## config.mk

```make
export PLATFORM = ihp-sg13g2
export DESIGN_NAME = ram_stream_rd_flat
export DESIGN_NICKNAME = d
export VERILOG_FILES = /design/src/rtl/ram_stream_pkg.sv /design/src/rtl/ram_stream_rd_if.sv /design/src/rtl/ram_stream_fifo2.sv /design/src/rtl/ram_stream_rd.sv /design/src/flat_wrapper.sv
export SDC_FILE = /design/constraint.sdc
export NUM_CORES = 1
export LEC_CHECK = 0
export BUFFER_PORTS_ARGS = -buffer_cell sg13g2_buf_2
export CORE_UTILIZATION = 40
export CTS_BUF_LIST = sg13g2_buf_8
export CTS_CLUSTER_DIAMETER = 200
export CTS_CLUSTER_SIZE = 6
export DETAILED_ROUTE_END_ITERATION = 8
export GPL_ROUTABILITY_DRIVEN = 0
export HOLD_SLACK_MARGIN = 0.05
export PLACE_DENSITY_LB_ADDON = 0.3
export SLEW_MARGIN = 5
export SYNTH_ARGS = -nofsm -noshare
export SYNTH_HDL_FRONTEND = slang
export SYNTH_HIERARCHICAL = 1
export SYNTH_SLANG_ARGS = --single-unit
```

## constraint.sdc

```tcl
create_clock -name AClkA -period 1.55 [get_ports AClkA]
set_clock_uncertainty 0.2 [all_clocks]
set_input_delay 0.155 -clock AClkA [delete_from_list [all_inputs] [get_ports AClkA]]
set_output_delay 0.155 -clock AClkA [all_outputs]
set_load 0.01 [all_outputs]
```

## src/rtl/ram_stream_pkg.sv

```systemverilog
// Shared types and constants for the RAM stream reader.
// Latency: n/a (declarations only).
// Backpressure: n/a (declarations only).
// Contents: FSM state encoding and the output FIFO depth used by the issue rule.
package ram_stream_pkg;

    typedef enum logic [1:0] {
        SIdle  = 2'd0,
        SRun   = 2'd1,
        SDrain = 2'd2,
        SDone  = 2'd3
    } state_t;

    // Output buffer depth; the issue rule keeps buffered + in-flight words at or below this.
    localparam int CFifoDepth = 2;

endpackage

```

## src/rtl/ram_stream_rd_if.sv

```systemverilog
// RAM port bus plus output stream of the RAM stream reader.
// Latency: n/a (wiring only).
// Backpressure: AStrReady from the consumer; the RAM port has none.
// Ports: master = reader side (drives RAM address/enables, stream data/valid);
//        slave  = RAM + consumer side (drives read data and stream ready).
interface ram_stream_rd_if #(
    parameter int CAddrLen = 11,
    parameter int CDataLen = 8
);
    logic [CAddrLen-1:0] ARamAddr;
    logic                ARamRdEn;
    logic                ARamWrEn;
    logic [CDataLen-1:0] ARamMosi;
    logic [CDataLen-1:0] ARamMiso;
    logic [CDataLen-1:0] AStrData;
    logic                AStrValid;
    logic                AStrReady;

    modport master (
        output ARamAddr, ARamRdEn, ARamWrEn, ARamMosi, AStrData, AStrValid,
        input  ARamMiso, AStrReady
    );

    modport slave (
        input  ARamAddr, ARamRdEn, ARamWrEn, ARamMosi, AStrData, AStrValid,
        output ARamMiso, AStrReady
    );
endinterface

```

## src/rtl/ram_stream_fifo2.sv

```systemverilog
// Two-entry register FIFO buffering RAM read data ahead of the stream output.
// Latency: push visible at the head one cycle later; head is a register output.
// Backpressure: none internally; the caller never pushes into a full FIFO without a pop.
// Ports: AClkA/AResetAN/AClkAEn, APush/APushData in, APop in, AHeadData/ACount out.
module ram_stream_fifo2 #(
    parameter int CDataLen = 8
) (
    input  logic                AClkA,
    input  logic                AResetAN,
    input  logic                AClkAEn,
    input  logic                APush,
    input  logic [CDataLen-1:0] APushData,
    input  logic                APop,
    output logic [CDataLen-1:0] AHeadData,
    output logic [1:0]          ACount
);
    logic [CDataLen-1:0] rMem [2];
    logic                rWrPtr;
    logic                rRdPtr;
    logic [1:0]          rCount;
    logic                doPush;
    logic                doPop;

    // Guards keep pointers consistent even if a caller misbehaves.
    assign doPop  = APop && (rCount != 2'd0);
    assign doPush = APush && ((rCount != 2'd2) || doPop);

    always_ff @(posedge AClkA or negedge AResetAN) begin
        if (!AResetAN) begin
            rMem[0] <= '0;
            rMem[1] <= '0;
            rWrPtr  <= 1'b0;
            rRdPtr  <= 1'b0;
            rCount  <= 2'd0;
        end else if (AClkAEn) begin
            if (doPush) begin
                rMem[rWrPtr] <= APushData;
                rWrPtr       <= ~rWrPtr;
            end
            if (doPop) begin
                rRdPtr <= ~rRdPtr;
            end
            rCount <= rCount + 2'(doPush) - 2'(doPop);
        end
    end

    assign AHeadData = rMem[rRdPtr];
    assign ACount    = rCount;
endmodule

```

## src/rtl/ram_stream_rd.sv

```systemverilog
// Sequential RAM reader: takes (address, length) and streams the words out in address order.
// Latency: start edge 0 -> first read cycle 1 -> first stream word cycle 3; one word/clock when ready.
// Backpressure: full valid/ready; reads stop once buffered + in-flight words would exceed 2.
// Ports: AClkA/AResetAN/AClkAEn; ACmdStart/ACmdAddr/ACmdLen command; ABusy/ADone status;
//        ABus = RAM port (address, read enable, read data) and output stream (data/valid/ready).
module ram_stream_rd
    import ram_stream_pkg::*;
#(
    parameter int CAddrLen = 11,
    parameter int CDataLen = 8
) (
    input  logic                AClkA,
    input  logic                AResetAN,
    input  logic                AClkAEn,
    input  logic                ACmdStart,
    input  logic [CAddrLen-1:0] ACmdAddr,
    input  logic [CAddrLen:0]   ACmdLen,
    output logic                ABusy,
    output logic                ADone,
    ram_stream_rd_if.master     ABus
);
    localparam logic [2:0]        CDepth3 = 3'(CFifoDepth);
    localparam logic [CAddrLen:0] COne    = (CAddrLen+1)'(1);

    state_t              rState;
    logic [CAddrLen-1:0] rAddr;
    logic [CAddrLen:0]   rRemain;
    logic                rInFlight;
    logic                rBusy;
    logic                rDone;

    logic [CDataLen-1:0] fifoHead;
    logic [1:0]          fifoCount;
    logic                strValid;
    logic                pop;
    logic [2:0]          occ;
    logic                issue;
    logic                drainEmpty;

    assign strValid = (fifoCount != 2'd0);
    assign pop      = strValid && ABus.AStrReady;

    // Words buffered plus the one landing from the RAM; a pop this edge frees a slot,
    // so a new read is only issued when its data is guaranteed a place at capture time.
    assign occ   = {1'b0, fifoCount} + {2'b00, rInFlight};
    assign issue = (rState == SRun) && (occ < (CDepth3 + {2'b00, pop}));

    // Last word leaves at this edge with nothing still coming back from the RAM.
    assign drainEmpty = !rInFlight &&
                        ((fifoCount == 2'd0) || ((fifoCount == 2'd1) && pop));

    always_ff @(posedge AClkA or negedge AResetAN) begin
        if (!AResetAN) begin
            rState    <= SIdle;
            rAddr     <= '0;
            rRemain   <= '0;
            rInFlight <= 1'b0;
            rBusy     <= 1'b0;
            rDone     <= 1'b0;
        end else if (AClkAEn) begin
            rInFlight <= issue;
            rDone     <= 1'b0;
            if (issue) begin
                rAddr   <= rAddr + CAddrLen'(1);
                rRemain <= rRemain - COne;
            end
            case (rState)
                SIdle: begin
                    if (ACmdStart) begin
                        rBusy <= 1'b1;
                        if (ACmdLen == '0) begin
                            rState <= SDone;
                            rDone  <= 1'b1;
                        end else begin
                            rState  <= SRun;
                            rAddr   <= ACmdAddr;
                            rRemain <= ACmdLen;
                        end
                    end
                end
                SRun: begin
                    if (issue && (rRemain == COne)) begin
                        rState <= SDrain;
                    end
                end
                SDrain: begin
                    if (drainEmpty) begin
                        rState <= SDone;
                        rDone  <= 1'b1;
                    end
                end
                SDone: begin
                    rState <= SIdle;
                    rBusy  <= 1'b0;
                end
                default: rState <= SIdle;
            endcase
        end
    end

    // In-flight data is on ARamMiso now and is captured at this enabled edge.
    ram_stream_fifo2 #(
        .CDataLen (CDataLen)
    ) uFifo (
        .AClkA     (AClkA),
        .AResetAN  (AResetAN),
        .AClkAEn   (AClkAEn),
        .APush     (rInFlight),
        .APushData (ABus.ARamMiso),
        .APop      (pop),
        .AHeadData (fifoHead),
        .ACount    (fifoCount)
    );

    assign ABus.ARamAddr  = rAddr;
    assign ABus.ARamRdEn  = issue;
    assign ABus.ARamWrEn  = 1'b0;
    assign ABus.ARamMosi  = '0;
    assign ABus.AStrData  = fifoHead;
    assign ABus.AStrValid = strValid;
    assign ABusy          = rBusy;
    assign ADone          = rDone;
endmodule

```

## src/flat_wrapper.sv

```systemverilog
// flat-port wrapper written by rule: the top's interface ports become plain ports
module ram_stream_rd_flat import ram_stream_pkg::*;
#(
    parameter int CAddrLen = 11,
    parameter int CDataLen = 8
)
  (AClkA, AResetAN, AClkAEn, ACmdStart, ACmdAddr, ACmdLen, ABusy, ADone, ABus_ARamAddr, ABus_ARamRdEn, ABus_ARamWrEn, ABus_ARamMosi, ABus_AStrData, ABus_AStrValid, ABus_ARamMiso, ABus_AStrReady);
  ram_stream_rd_if #(.CAddrLen(CAddrLen), .CDataLen(CDataLen)) ABus_i ();
  input  logic AClkA;
  input  logic AResetAN;
  input  logic AClkAEn;
  input  logic ACmdStart;
  input  logic [CAddrLen-1:0] ACmdAddr;
  input  logic [CAddrLen:0] ACmdLen;
  output logic ABusy;
  output logic ADone;
  output wire logic [$bits(ABus_i.ARamAddr)-1:0] ABus_ARamAddr;
  output wire logic [$bits(ABus_i.ARamRdEn)-1:0] ABus_ARamRdEn;
  output wire logic [$bits(ABus_i.ARamWrEn)-1:0] ABus_ARamWrEn;
  output wire logic [$bits(ABus_i.ARamMosi)-1:0] ABus_ARamMosi;
  output wire logic [$bits(ABus_i.AStrData)-1:0] ABus_AStrData;
  output wire logic [$bits(ABus_i.AStrValid)-1:0] ABus_AStrValid;
  input wire logic [$bits(ABus_i.ARamMiso)-1:0] ABus_ARamMiso;
  input wire logic [$bits(ABus_i.AStrReady)-1:0] ABus_AStrReady;
  assign ABus_ARamAddr = ABus_i.ARamAddr;
  assign ABus_ARamRdEn = ABus_i.ARamRdEn;
  assign ABus_ARamWrEn = ABus_i.ARamWrEn;
  assign ABus_ARamMosi = ABus_i.ARamMosi;
  assign ABus_AStrData = ABus_i.AStrData;
  assign ABus_AStrValid = ABus_i.AStrValid;
  assign ABus_i.ARamMiso = ABus_ARamMiso;
  assign ABus_i.AStrReady = ABus_AStrReady;
  ram_stream_rd #(.CAddrLen(CAddrLen), .CDataLen(CDataLen)) u_core (.AClkA(AClkA), .AResetAN(AResetAN), .AClkAEn(AClkAEn), .ACmdStart(ACmdStart), .ACmdAddr(ACmdAddr), .ACmdLen(ACmdLen), .ABusy(ABusy), .ADone(ADone), .ABus(ABus_i));
endmodule
```

# Yosys cells after proc, flatten, opt, wreduce, memory -nomap -nowiden
# Index checks and enable logic that the tools add are counted.
# W data, S select, Z words.
# word_totals
register_bits	48
word_cells	79
in_bits	36
output_inout_bits	32
# op_classes
mux	25
reduce_logical	20
n_addsub	6
order_cmp	4
n_bitwise	4
eq_ne	9
# ops
cell	count
$mux W12	4
$mux W11	4
$mux W8	4
$bwmux W16	1
$eq A12 B1 Y1 const B	1
$logic_not A12 Y1	1
$sub A12 B1 Y12 const B	1
$add A11 B1 Y11 const B	1
$demux W8 S1	1
$logic_and A1 B1 Y1	8
$mux W2	4
$pmux W2 S4	1
$ne A2 B2 Y1 const B	3
$eq A2 B1 Y1 const B	2
$eq A2 B2 Y1 const B	2
$ge A2 B2 Y1 const B	2
$logic_not A2 Y1	2
$mux W1	4
$not A1 Y2	2
$pmux W1 S2	2
$reduce_and A2 Y1	2
$reduce_and A4 Y1	1
$reduce_bool A2 Y1	2
$add A2 B1 Y3	1
10 further kinds	12

# Longest topological paths before layout
# Gate-level depths: netlist of run 1.
# logic_depth
word_depth	9
mapped_depth	9
depth_no_buf	6

# Cells and area by module
# Netlist of run 1, hierarchy kept.
# modules_own_cells
mod	area_each_um2	n_inst	seq_area_each_um2	cells_per_inst
ram_stream_rd	3259.9	1	1371.7	232
ram_stream_fifo2	1714.6	1	979.8	72

# Least setup slack after synthesis of run 1
# Ideal clock, no wire load.
# synth_path
kind	register to register
from	register u_core.rInFlight
to	register u_core.rAddr[7], in the netlist u_core/ABus.ARamAddr[7]
synth_period_minus_slack_ns	1.408
slack_ns	0.142
t_required_ns	1.223
n_path_buf	1
arrival_ns	1.081
setup_ns	0.127
stages_incl_launch_ff	8
path_cell_list	dfrbpq_1 o21ai_1 nand3_1 a21oi_2 buf_8 nand3_1 or2_1 a22oi_1
# synth_between
elab_chain_cells	7
# synth_rtl
item	line_no	text
start: declaration	ram_stream_rd.sv:28	logic rInFlight;
start signal: assignment	ram_stream_rd.sv:61	rInFlight <= issue;
$add A2 B1 Y3 *	ram_stream_rd.sv:45	assign occ = {1'b0, fifoCount} + {2'b00, rInFlight};
$lt A3 B3 Y1 *	ram_stream_rd.sv:46	assign issue = (rState == SRun) && (occ < (CDepth3 + {2'b00, pop}));
$logic_and A1 B1 Y1 *	ram_stream_rd.sv:46	
$mux W11 *	ram_stream_rd.sv:63	if (issue) begin
$mux W11	ram_stream_rd.sv:71	if (ACmdLen == '0) begin
$mux W11	ram_stream_rd.sv:69	if (ACmdStart) begin
$mux W11 *	ram_stream_rd.sv:67	case (rState)
end signal: assignment	ram_stream_rd.sv:64	rAddr <= rAddr + CAddrLen'(1);
end signal: assignment	ram_stream_rd.sv:76	rAddr <= ACmdAddr;
end: declaration	ram_stream_rd.sv:26	logic [CAddrLen-1:0] rAddr;
# Mark *: on every way between the ends. The rest lies on a longest branch, timed or not.
# A chain may end at the register's enable or synchronous reset.

# Worst setup path in the final report of run 1
# layout_path
from	register u_core.uFifo.rCount[0], in the netlist u_core/uFifo/ACount[0]
to	register u_core.rAddr[8], in the netlist u_core/ABus.ARamAddr[8]
# layout_between
elab_chain_cells	9
word_cells_on_any_way	10
cone_classes	2 x add/sub; 1 x order compare; 4 x mux; 3 x reduce/logical
# layout_rtl
item	line_no	text
start: declaration	ram_stream_fifo2.sv:20	logic [1:0] rCount;
start signal: assignment	ram_stream_fifo2.sv:43	rCount <= rCount + 2'(doPush) - 2'(doPop);
$reduce_bool A2 Y1	ram_stream_rd.sv:40	assign strValid = (fifoCount != 2'd0);
$logic_and A1 B1 Y1	ram_stream_rd.sv:41	assign pop = strValid && ABus.AStrReady;
$add A2 B1 Y3	ram_stream_rd.sv:46	
$lt A3 B3 Y1 *	ram_stream_rd.sv:46	
$logic_and A1 B1 Y1 *	ram_stream_rd.sv:46	
$mux W11 *	ram_stream_rd.sv:63	
$mux W11	ram_stream_rd.sv:71	
$mux W11	ram_stream_rd.sv:69	
$mux W11 *	ram_stream_rd.sv:67	
# Marks and branches as above.

==> flow_results.org, run 1 <==
** Drt
- For this block, the routed nets add up to 10.70 mm of wire.
- Overall via count from detail_route :: 2578
- Drc violations :: 0
- Average wire per cell in the routed design :: around 25 µm
- Dividing the detail-routed via count by the number of cells gives 6.109.
- Post-route antenna net violation count :: 0
- The pre-antenna-repair detailed-routing pass consisted of 4 iterations.
- Violation count after the first detailed-route iteration :: 176

** Worst setup path
- Maximum fanout along the worst path :: 8
- The largest single stage delay on the critical path is 0.20 ns.
- Crit path buf inv count :: 2
- On the critical path the largest part of the delay comes from compound AO/OA/AOI/OAI gates.
- Standard cell with the maximum stage delay on the critical path :: sg13g2_dfrbpq_1
- STA classifies the critical path startpoint as a flop.
- Setup Crit Path Kind :: reg2reg
- Traced cell by cell, the critical path runs through o21ai_1 > nand3_1 > buf_4 > a21oi_2 > buf_8 > and4_1 > o21ai_1 > a22oi_1.
- The worst setup path is captured at a flop.
- At the worst endpoint, the arrival time is 1.30 ns.
- At the worst endpoint, the required time is 1.40 ns.
- Among the stages of the critical path, the cell type that occurs most often is sg13g2_o21ai_1.

** Finish
- The final layout contains 460 nets.
- Of the cells placed in the final design, the portion with a size suffix greater than 1 is about a fifth.
- Final cell utilization of the core :: between 50% and 60%
- Compared with the post-synthesis result, the final layout area differs by 28.12%.
- 0 antenna diodes ended up in the layout.

** CTS
- Counting the buffers created by CTS gives 9.
- Clock-pin slew was measured on the worst setup and hold paths at 0.03 ns.
- Max Buffers Root-to-Sink :: 2
- The H-tree was split into 3 levels.
- Number of clock sinks :: 48
- Clock latency at the later pin of the worst-skew pair :: 0.17 ns
- The tree is rooted in a sg13g2_buf_8.
- TritonCTS built the clock tree.

** Power and ir drop
- Comb pwr share :: 35.1%
- Leak pwr :: 0.4039 µW
- Net switching is between 20% and 30% of the power.
- Cell Int Power :: 3892 µW
- Net switching component of the power :: 1512 µW
- The completed layout was analyzed and its total power is about 5400 µW.
- The worst-case IR drop observed on VDD is approximately 11 mV.
- Power Density :: 847.9 nW/µm²
- Of the total power, registers draw 51.4%.
- Clock network fraction of design power :: 13.5%

** STA
- Number of max-fanout violations in the final report :: 0
- Setup Viol. Count Final :: 0
- The worst pin sits at a relative slew slack of 89.75%.
- Final hold violation count :: 0
- Maximum clock frequency :: around 690 MHz
- The final-report max-slew violation count is 0.
- For the pin with the worst max-slew slack, the measured transition is approximately 0.26 ns.
- Counting I/O delays and the setup requirement, the final critical path takes 1.449 ns.
- Period utilisation layout :: 93.50%

** Global routing
- The via count of the first global-routing pass was 2656.
- The initial antenna violation count came to 0.
- Entering global routing, the biggest net connects 9 pins.
- Global route overflow :: 0
- Global routing used 7.013% of the available tracks.
- The first global-routing pass estimated 17.27 mm of wire.

** Synth
- Mean Syn Cell Area :: 16.37 µm²
- The netlist uses 31 different library cells.
- The Yosys step of the flow raised 5 warnings.
- Gate count of the mapped netlist :: 304
- FF+latch count, synth :: 48
- For this run, the register share of the synthesized area comes to 47.27%.
- Post-synthesis cell area :: ~5000 µm²

** Placed design
- Placed wire-length estimate :: 8.247 mm
- # port buffers :: 58

** Floorplan
- Core area :: around 12000 µm²
- 68 I/O pins were placed.
- The die is 146.5 µm tall.
- Starting utilization of the core area :: between 40 and 50%
- The die is between 100 and 150 µm wide.
- Standard-cell rows :: 29
- Tap Cells :: 0
- The die covers 21470 µm².

** Min path
- The path class of the tightest hold or removal check is in2reg.

** Outcome
- The flow ran to the end, and the final reports show no timing, DRC or antenna violations.

** Flow run
- Max capacitance violation total :: 0
-- power groups by stage --
stage	sequential (µW)	clock, µW	combinational [µW]
floorplan	2760	0	1170
global placement	2780	0	1820
detailed placement	2800	0	1840
CTS	2780	748	1900
global route	2840	808	2100
finish	2780	732	1900
-- routing by layer --
metal	GRT usage (%)	wire length, µm	vias up	part of all wire [%]
Metal1	-	-	1350	-
Metal5	0	30	-	0.28
Metal4	0	410	2	3.8
Metal2	17.71	5332	1153	50
Metal3	11.12	4927	73	46
-- cell usage in the layout, fill, tap and decap left out, types with 9 or more instances in the layout --
master and n:
sg13g2_a21oi_1 21, sg13g2_a22oi_1 16, sg13g2_buf_1 27, sg13g2_buf_2 64, sg13g2_buf_8 12, sg13g2_dfrbpq_1 48
sg13g2_dlygate4sd3_1 27, sg13g2_inv_1 14, sg13g2_mux2_1 27, sg13g2_nand2_1 19, sg13g2_nand3_1 17, sg13g2_nor2_1 12
sg13g2_nor4_1 10, sg13g2_o21ai_1 31, sg13g2_tielo 9
-- path summary, 6_finish.rpt --
| check | startpoint | to | slack, ns | cells past startpoint |
|---|---|---|---|---|
| max | u_core/uFifo/ACount[0]$_DFFE_PN0P_ | u_core/ABus.ARamAddr[8]$_DFFE_PN0P_ | 0.10 | 8 |
| min | ACmdAddr[0] | u_core/ABus.ARamAddr[0]$_DFFE_PN0P_ | 0.06 | 5 |
| max reg2reg | u_core/uFifo/ACount[0]$_DFFE_PN0P_ | u_core/ABus.ARamAddr[8]$_DFFE_PN0P_ | 0.10 | 8 |
| min reg2reg | u_core/uFifo/rRdPtr$_DFFE_PN0P_ | u_core/uFifo/rRdPtr$_DFFE_PN0P_ | 0.08 | 1 |
| max in group asynchronous | AResetAN | u_core/rRemain[1]$_DFFE_PN0P_ | 0.37 | 4 |
| min in group asynchronous | AResetAN | u_core/ABus.ARamAddr[8]$_DFFE_PN0P_ | 0.39 | 2 |
-- cell type report --
class                      count  area, µm²
fill                         687       5781
timing repair buffer         124       1332
clock buffer                   9      212.3
tie                            9      65.32
sequential                    48       2351
inverter                      14      76.20
multi-input combinational    218       2337
-- through the flow --
step	worst slack (ns)	hold slack [ns]	setup TNS, ns	instances	cell area (µm²)
floorplan	0.1422	0.05201	0	312	5033
global placement	0.08658	0.07036	0	385	5701
detailed placement	0.02925	0.07323	0	385	5701
CTS	0.02942	0.05003	0	421	6354
global route	-0.01872	0.06977	-0.02792	422	6374
finish	0.1007	0.06280	0	422	6374
-- state kept, by name, indices dropped and copies added (netlist names) --
name                  flops
u_core/rRemain           12
u_core/ABusy              1
u_core/ABus.ARamAddr     11
u_core/uFifo/rMem        16
u_core/uFifo/rWrPtr       1
u_core/uFifo/ACount       2
u_core/uFifo/rRdPtr       1
u_core/ADone              1
u_core/rInFlight          1
u_core/rState             2
-- cells by family after synthesis --
family,after synthesis,synth area share (%)
AO/OA/AOI/OAI,75,14.94
multiplexers,27,9.848
AND/OR/NAND/NOR,113,21.30
XOR/XNOR,3,0.8754
other,1,0.1459
flip-flops,48,47.27
buffers and inverters,37,5.617
-- worst reg2reg max path, delay by kind of cell, from the launching register on --
family,cells,stage delay (ns)
AO/OA/AOI/OAI,4,0.43
flip-flops,1,0.20
buffers and inverters,2,0.24
AND/OR/NAND/NOR,2,0.26
-- Yosys cell counts --
master	instances	share of area (%)
sg13g2_o21ai_1	31	5.7
sg13g2_a221oi_1	2	0.58
sg13g2_nand2b_2	1	0.29
sg13g2_nor3_1	8	1.5
sg13g2_nor2_1	12	1.8
sg13g2_nor2b_1	5	0.91
sg13g2_inv_1	14	1.5
sg13g2_a21oi_1	21	3.8
sg13g2_nand4_1	2	0.44
sg13g2_nor2b_2	2	0.51
sg13g2_a21oi_2	3	0.88
sg13g2_and3_1	2	0.51
sg13g2_buf_8	1	0.47
sg13g2_mux2_1	27	9.8
sg13g2_xnor2_1	2	0.58
sg13g2_nand3_1	17	3.1
sg13g2_buf_2	3	0.55
sg13g2_nand2b_1	8	1.5
sg13g2_nand2_1	19	2.8
sg13g2_tielo	1	0.15
sg13g2_buf_4	2	0.58
sg13g2_nand3b_1	6	1.5
sg13g2_and4_1	5	1.5
sg13g2_nor4_1	10	2.2
sg13g2_buf_1	17	2.5
sg13g2_dfrbpq_1	48	47
sg13g2_and2_1	8	1.5
sg13g2_a22oi_1	16	3.5
sg13g2_a21o_1	2	0.51
sg13g2_or2_1	8	1.5
sg13g2_xor2_1	1	0.29
-- timing repair --
item,4_1_cts,5_1_grt
endpoints found under the setup margin,0,17
gates resized for setup,0,1
setup buffers,0,1
endpoints found under the hold margin,40,0
hold buffers,27,0
Power figures use the tool's default switching activity.
==> run 2, diff against run 1 <==
--- a/config.mk
+++ b/config.mk
@@ -5,6 +5,7 @@
 export SDC_FILE = /design/constraint.sdc
 export NUM_CORES = 1
 export LEC_CHECK = 0
+export ABC_AREA = 1
 export BUFFER_PORTS_ARGS = -buffer_cell sg13g2_buf_2
 export CORE_UTILIZATION = 40
 export CTS_BUF_LIST = sg13g2_buf_8
==> run 2 against run 1 <==
  * The flow now finishes with violations (setup timing)
  * Final cell count is 18% higher
  * Register-to-register slack worse by 0.16 ns
  * Non-clock buffer count up 25
  * Synthesized area is 0.11% higher
  * Flip-flop and latch count unchanged
  * Hold slack gained 0.013 ns
  * Wire length shrank 2.9%
  * First-iteration DRC count down 6.8%
  * Highest routed layer is now Metal4
  * Total power decreased by 2.5%
  * Global-route usage decreased by 0.25 points
  * Sequential power shrank 3%
==> flow_results.org, run 2 <==
** Global routing
- The initial antenna violation count came to 0.
- The total overflow left after global routing is 0.
- Maximum number of pins on one net before global-route repair :: 9
- The first global-routing pass estimated 16.76 mm of wire.
- Vias in the first global route :: about 2.7k
- Global routing used roughly 6.8% of the available tracks across all layers.

** STA
- Summed over all failing endpoints, the final setup total negative slack is -0.2425 ns.
- Final hold violation count :: 0
- Post-route setup slack :: -0.05469 ns
- Normalized max-slew margin :: 89.83%
- Worst slew pin tran :: 0.2549 ns
- Period utilisation layout :: 103.5%
- Setup Viol. Count Final :: 8
- Maximum clock frequency :: slightly above 600 MHz
- Counting I/O delays and the setup requirement, the final critical path takes 1.605 ns.
- The final-report max-slew violation count is 0.
- Setup repair after global routing missed its margin :: true
- Number of max-fanout violations in the final report :: 0

** Power and ir drop
- Summed over all cells, the static leakage comes to about 0.38 µW.
- Power Density :: 785.5 nW/µm²
- Across the VDD grid, the largest voltage drop is 11.55 mV.

** Synth
- Synth area leader :: sg13g2_dfrbpq_1
- Largest cells by area after synthesis :: sg13g2_dfrbpq_1, sg13g2_o21ai_1, sg13g2_nand2_1
- Post-synthesis cell area :: 4981 µm²
- The number of different library cells used by synthesis comes to 27.
- Post-synthesis sequential area ratio :: 47.22%
- By count the netlist is led by sg13g2_nand2_1, sg13g2_dfrbpq_1, sg13g2_o21ai_1.
- After synthesis the netlist holds a flip-flop and latch count of 48.
- Prevailing post-synth register cell :: sg13g2_dfrbpq_1
- By instance count, the leading cell after synthesis is sg13g2_nand2_1.
- In the synthesized netlist, the number of instances is 347.
- Of the post-synthesis cell area, the dominant cell type holds 47.22%.
- Each instance of the synthesized netlist takes up on average roughly 14 µm².
- The Yosys step of the flow raised 5 warnings.

** CTS
- Number of clock sinks :: between 40 and 50
- Root buffer cell :: sg13g2_buf_8
- Clock H-tree levels :: 3
- Clock latency at the later pin of the worst-skew pair :: 0.18 ns
- Number of buffers created by CTS :: 9
- Max Buffers Root-to-Sink :: 2
- Register clock-pin slew on the reported worst setup and hold paths :: 0.03 ns
- Clock tree from TritonCTS :: built

** Finish
- Share of final-layout standard cells stronger than drive strength 1 :: 24.30%
- Max FFs per register :: 16
- Once layout is complete, the cells apart from fillers number 498.
- The number of antenna diodes in the final layout is 0.
- The library cell used most frequently in the layout, excluding fill and tap cells, is sg13g2_buf_2.
- Compared with the post-synthesis result, the final layout area differs by 34.64%.
- After routing the design area is around 6700 µm².
- Register with the highest flop count :: u_core/uFifo/rMem
- Commonest cells after routing, fill and taps aside :: sg13g2_buf_2, sg13g2_o21ai_1, sg13g2_inv_1, sg13g2_dfrbpq_1, sg13g2_nand2_1
- After the last flow step, the layout net total stands at 530.

** Placed design
- Once placement finished, the instance area stood at 5755 µm².
- Port buffering added between 50 and 60 buffers.
- The HPWL after detailed placement is 7.655 mm.
- Counting tap cells, the placed design contains a total of 441 instances.

** Drt
- Avg Vias per Cell :: 5.442
- In the routed design, unresolved DRC markers number 0.
- Post-route antenna net violation count :: 0
- Router iterations before antenna repair :: 4
- Routed wire length :: 10.39 mm
- After detailed routing, the average wire length per cell comes to roughly 21 µm.
- Violation count after the first detailed-route iteration :: 164
- The routed layout has 2710 vias.

** Worst setup path
- Setup Crit Path Kind :: reg2reg
- Critical Path Sink Type :: flop
- For the worst setup path, the data arrival time is about 1.5 ns.
- The worst register-to-register path has a setup slack of -0.05 ns.
- Maximum fanout along the worst path :: 4
- STA puts the critical path data required time at 1.42 ns.
- The worst setup path is launched from a flop.

** Floorplan
- Top-level I/O count :: 68
- Starting utilization of the core area :: between 40% and 50%
- The floorplan step set the die height to approximately 150 µm.
- Die span in x :: 146.6 µm
- The floorplan has 29 rows.
- Die Area :: 21490 µm²
- Across the placement rows, the number of tap cells is 0.
- Core area :: between 10000 and 15000 µm²

** Outcome
- The checks that failed: setup timing.
- Status :: finished with violations

** Flow run
- Max capacitance violation total :: 0

** Min path
- In this run the worst hold path is classified as reg2reg.
## run 2: cell count changes in the layout (fill, tap and decap cells not counted), moves of 9 or more
cell,change
sg13g2_nor2_2,+9
sg13g2_mux2_1,-19
sg13g2_nand2_2,+9
sg13g2_inv_1,+31
sg13g2_buf_1,+13
sg13g2_o21ai_1,+17
sg13g2_nand2_1,+26
## run 2: path summary, 6_finish.rpt
| path | start | to | cells past startpoint |
|---|---|---|---|
| hold / removal | u_core/uFifo/rRdPtr$_DFFE_PN0P_ | u_core/uFifo/rRdPtr$_DFFE_PN0P_ | 1 |
| min in group asynchronous | AResetAN | u_core/ABus.ARamAddr[8]$_DFFE_PN0P_ | 2 |
| hold reg to reg | u_core/uFifo/rRdPtr$_DFFE_PN0P_ | u_core/uFifo/rRdPtr$_DFFE_PN0P_ | 1 |
| max in group asynchronous | AResetAN | u_core/uFifo/rMem[9]$_DFFE_PN0P_ | 4 |
| setup / recovery | u_core/uFifo/ACount[0]$_DFFE_PN0P_ | u_core/ABus.ARamAddr[10]$_DFFE_PN0P_ | 13 |
| setup reg to reg | u_core/uFifo/ACount[0]$_DFFE_PN0P_ | u_core/ABus.ARamAddr[10]$_DFFE_PN0P_ | 13 |
## run 2: metal layers
layer,GRT usage [%],wire length (µm)
Metal5,0,0
Metal4,0,328
Metal3,10.19,4360
Metal2,17.80,5704
## run 2: through the flow
stage | setup WS, ns | total power, µW | util, % | hold slack (ns)
5_1_grt | -0.2369 | 5620 | 55.17 | 0.09187
3_3_place_gp | -0.08224 | 4365 | 47.35 | 0.06802
3_5_place_dp | -0.1584 | 4400 | 47.35 | 0.07148
4_1_cts | -0.07474 | 5271 | 54.71 | 0.08027
2_1_floorplan | -0.07177 | 3771 | - | 0.05201
6_report | -0.05469 | 5268 | 55.17 | 0.07600
## run 2: area by class of cell
type,instances,area (µm²)
timing repair buffer,149,1560
tie,9,65.32
fill,693,5449
sequential,48,2357
inverter,48,284.9
clock buffer,9,212.3
multi-input combinational,229,2194
clock inverter,6,32.66
## run 2: cell families after synthesis
family          after synthesis  synth area share, %
compound gates               87                16.31
xor+xnor                      8                2.332
buf+inv                      69                9.655
flops                        48                47.22
mux                           8                2.915
other cells                   1               0.1457
simple gates                126                21.42
## run 2: where the power goes
part / switching (µW) / internal [µW]
clock: 324 / 439
combinational: 943 / 851
sequential: 260 / 2450
## run 2: critical path, stage by stage (launching register included)
cell and delay (ns):
sg13g2_dfrbpq_2 0.19, sg13g2_nand2_1 0.05, sg13g2_nand2_2 0.06, sg13g2_nand2_2 0.04, sg13g2_nand4_1 0.10, sg13g2_buf_2 0.11
sg13g2_nor3_2 0.08, sg13g2_nand4_1 0.17, sg13g2_nor3_2 0.18, sg13g2_nand3_1 0.13, sg13g2_nand2_1 0.05, sg13g2_nand3_1 0.07
sg13g2_nand2_1 0.04, sg13g2_nand2_1 0.04
## run 2: repair_timing
| action | in CTS | in global routing |
|---|---|---|
| pin swaps | 11 | 17 |
| hold buffers | 34 | 0 |
| gates cloned | 0 | 0 |
| endpoints found under the setup margin | 9 | 42 |
| hold endpoints to repair | 48 | 0 |
| setup buffers | 9 | 8 |
| resized for setup | 12 | 18 |
==> run 3, diff against run 2 <==
--- a/config.mk
+++ b/config.mk
@@ -6,12 +6,12 @@
 export NUM_CORES = 1
 export LEC_CHECK = 0
 export ABC_AREA = 1
-export BUFFER_PORTS_ARGS = -buffer_cell sg13g2_buf_2
 export CORE_UTILIZATION = 40
 export CTS_BUF_LIST = sg13g2_buf_8
 export CTS_CLUSTER_DIAMETER = 200
 export CTS_CLUSTER_SIZE = 6
 export DETAILED_ROUTE_END_ITERATION = 8
+export DONT_BUFFER_PORTS = 1
 export GPL_ROUTABILITY_DRIVEN = 0
 export HOLD_SLACK_MARGIN = 0.05
 export PLACE_DENSITY_LB_ADDON = 0.3
==> run 3 against run 2 <==
  * The run ends with fanout limit, setup timing unresolved
  * Via count shrank 7.6%
  * Cell area shrank 8.0%
  * Wire length shrank 4.3%
  * Combinational power shrank 14%
  * First-iteration DRC count shrank 5.5%
  * Utilization shrank 4.4 points
  * Maximum frequency shrank 0.29%
  * Final cell count shrank 13%
  * Clock power is essentially flat
  * Clock-buffer cell count is the same
  * Non-clock buffer count shrank 64
  * Critical path depth shrank 3
  * Critical path type unchanged
==> flow_results.org, run 3 (synthesis gave the netlist of run 2 again) <==
** Floorplan
- Standard-cell rows :: 29
- Tap Cells :: 0
- The core region is 12150 µm².
- Chip Height :: approximately 150 µm
- Starting utilization of the core area :: 40.98%
- Measured along the x axis, the die boundary spans 146.6 µm.
- Top-level I/O count :: 68
- Die Area :: about 21000 µm²

** Worst setup path
- Critical path required time :: 1.40 ns
- Worst EP arrival :: about 1.5 ns
- The worst setup path is captured at a flop.
- The worst setup path is launched from a flop.
- R2r startpoint :: u_core/uFifo/ACount[0]$_DFFE_PN0P_
- In this run the critical register-to-register path is captured at u_core/ABus.ARamAddr[8]$_DFFE_PN0P_.
- The critical path is of the reg2reg type.
- In this run the register-to-register setup slack is -0.06 ns.
- Counting cells, the worst reg-to-reg path comes to 10.
- Maximum fanout along the worst path :: 3

** Min path
- In this run the most critical hold path is launched from u_core/uFifo/rRdPtr$_DFFE_PN0P_.
- Counting instances, the worst hold path has a depth of 1.
- Path class of the lowest-slack min-delay path :: reg2reg
- Hold endpoint :: u_core/uFifo/rRdPtr$_DFFE_PN0P_

** Finish
- From synthesis to final layout, the design area changed by 23.90%.
- Cells fill between 50% and 60% of the core in the end.
- After routing the design area is between 6000 and 7000 µm².
- The finished layout holds between 400 and 500 standard cells, fillers aside.
- Most common cell after layout, fill and taps aside :: sg13g2_o21ai_1
- Of the cells placed in the final design, the portion with a size suffix greater than 1 is 15.44%.
- The number of antenna diodes in the final layout is 0.
- Final-stage net count :: 466
- Max FFs per register :: 16
- u_core/uFifo/rMem holds more flip-flops than any other register.
- Leaving out fill and tap cells, the most frequent cells in the layout are sg13g2_o21ai_1, sg13g2_dfrbpq_1, sg13g2_nand2_1.
- Layout fillers :: 695

** Global routing
- The first global-routing pass estimated approximately 16 mm of wire.
- The via count of the first global-routing pass is ~2.5k.
- Entering global routing, the biggest net connects 49 pins.
- Across every metal layer, demand over resource in global routing totals 6.439%.
- Global route overflow :: 0
- Antenna violations before repair :: 0

** Drt
- Average wire per cell in the routed design :: roughly 23 µm
- Summed over all layers, the routed wires come to 9.943 mm.
- The final route contains 2503 vias.
- The first detailed-routing pass ran for 4 iterations.
- Violation count after the first detailed-route iteration :: around 160
- Using the TritonRoute via totals, the vias-per-cell ratio works out to slightly below 6.
- Drc violations :: 0
- Post-route antenna net violation count :: 0

** Power and ir drop
- Power Density :: 816.0 nW/µm²
- For this design the static power due to leakage is 0.4137 µW.
- Worst VDD drop :: 7.814 mV

** STA
- The final-report max-slew violation count came to 0.
- The final critical path takes up 103.8% of the cycle.
- Maximum clock frequency :: 621.4 MHz
- For the pin with the worst max-slew slack, the measured transition is 0.2594 ns.
- Min cycle time layout :: roughly 1.6 ns
- Setup repair after global routing missed its margin :: true
- Normalized max-slew margin :: 89.66%
- Setup Viol. Count Final :: 7
- The number of hold violations in the final report was 0.
- Number of max-fanout violations in the final report :: 1
- In the post-route analysis, the smallest setup slack over all paths is -0.05939 ns.

** Flow run
- Max capacitance violation total :: 0

** Outcome
- Violations in the final reports :: fanout limit, setup timing
- Status :: finished with violations

** CTS
- Number of clock sinks :: 48
- In this run the deepest clock path goes through 2 buffers.
- Clock H-tree levels :: 3
- Number of buffers created by CTS :: 9
- Clock tree synthesis selected as its root buffer the cell sg13g2_buf_8.
- TritonCTS built the clock tree.
- Clock latency on the worst-skew pair, taken at its later pin, is 0.17 ns.
- Register clock-pin slew on the reported worst setup and hold paths :: 0.03 ns

** Placed design
- After detailed placement, the total cell area comes to 5146 µm².
- In this run, placement finished with an instance count of 375.
- Detailed placement ended at an HPWL of 7.085 mm.
- # port buffers :: 0
-- run 3: area by class of cell --
cell class              count  area (µm²)  area share, %
multi-input cells         229        2217          35.93
flip-flops and latches     48        2355          38.17
repair buffers             85        1002          16.23
clock buffers               9       212.3          3.440
tie cells                   9       65.32          1.059
clock inverters             6       32.66         0.5293
inverters                  48       286.7          4.646
-- run 3: worst max-delay path by stage --
stage	start	to	slack [ns]	cells past startpoint
floorplan	u_core/uFifo/ACount[0]$_DFFE_PN0P_	u_core/ABus.ARamAddr[10]$_DFFE_PN0P_	-0.07	10
global placement	ABus_AStrReady	u_core/ABus.ARamAddr[10]$_DFFE_PN0P_	-0.05	12
detailed placement	u_core/uFifo/ACount[0]$_DFFE_PN0P_	u_core/rRemain[11]$_DFFE_PN0P_	-0.08	12
CTS	u_core/uFifo/ACount[0]$_DFFE_PN0P_	u_core/ABus.ARamAddr[10]$_DFFE_PN0P_	-0.08	11
global route	u_core/uFifo/ACount[0]$_DFFE_PN0P_	u_core/ABus.ARamAddr[10]$_DFFE_PN0P_	-0.21	11
finish	u_core/uFifo/ACount[0]$_DFFE_PN0P_	u_core/ABus.ARamAddr[8]$_DFFE_PN0P_	-0.06	10
-- run 3: per-layer routing --
| metal | track usage (%) | up-vias | routed length [µm] |
|---|---|---|---|
| Metal1 | - | 1341 | - |
| Metal2 | 15.92 | 1125 | 5376 |
| Metal3 | 10.47 | 37 | 4409 |
| Metal4 | 0 | 0 | 157 |
| Metal5 | 0 | - | 0 |
-- run 3: through the flow --
stage               hold slack, ns  TNS [ns]  total power [µW]  setup WS [ns]
finish                     0.07459   -0.1937              5035       -0.05939
global route               0.09632    -2.256              5381        -0.2061
CTS                        -0.1118   -0.6880              5026       -0.08417
detailed placement         0.05026   -0.3772              4145       -0.07868
global placement           0.04432   -0.1732              4113       -0.04548
floorplan                  0.05201   -0.1393              3771       -0.07177
-- run 3: timing repair --
| action | CTS | global route |
|---|---|---|
| pin swaps | 7 | 16 |
| endpoints found under the setup margin | 10 | 35 |
| setup buffers | 7 | 5 |
| hold buffers | 34 | 2 |
| hold endpoints to repair | 95 | 48 |
| gates resized for setup | 8 | 27 |
-- run 3: critical path: stages (launching register included) --
cell and delay [ns]:
sg13g2_dfrbpq_2 0.18, sg13g2_o21ai_1 0.12, sg13g2_nand4_1 0.13, sg13g2_buf_2 0.11, sg13g2_nor3_2 0.08, sg13g2_nand4_1 0.16, sg13g2_nor3_2 0.15, sg13g2_buf_2 0.12
sg13g2_xnor2_1 0.08, sg13g2_and2_1 0.10, sg13g2_o21ai_1 0.05
-- run 3: report_power, final --
group	internal [µW]	total, µW	switching, µW
clock	439	761	322
sequential	2450	2740	289
combinational	673	1540	864
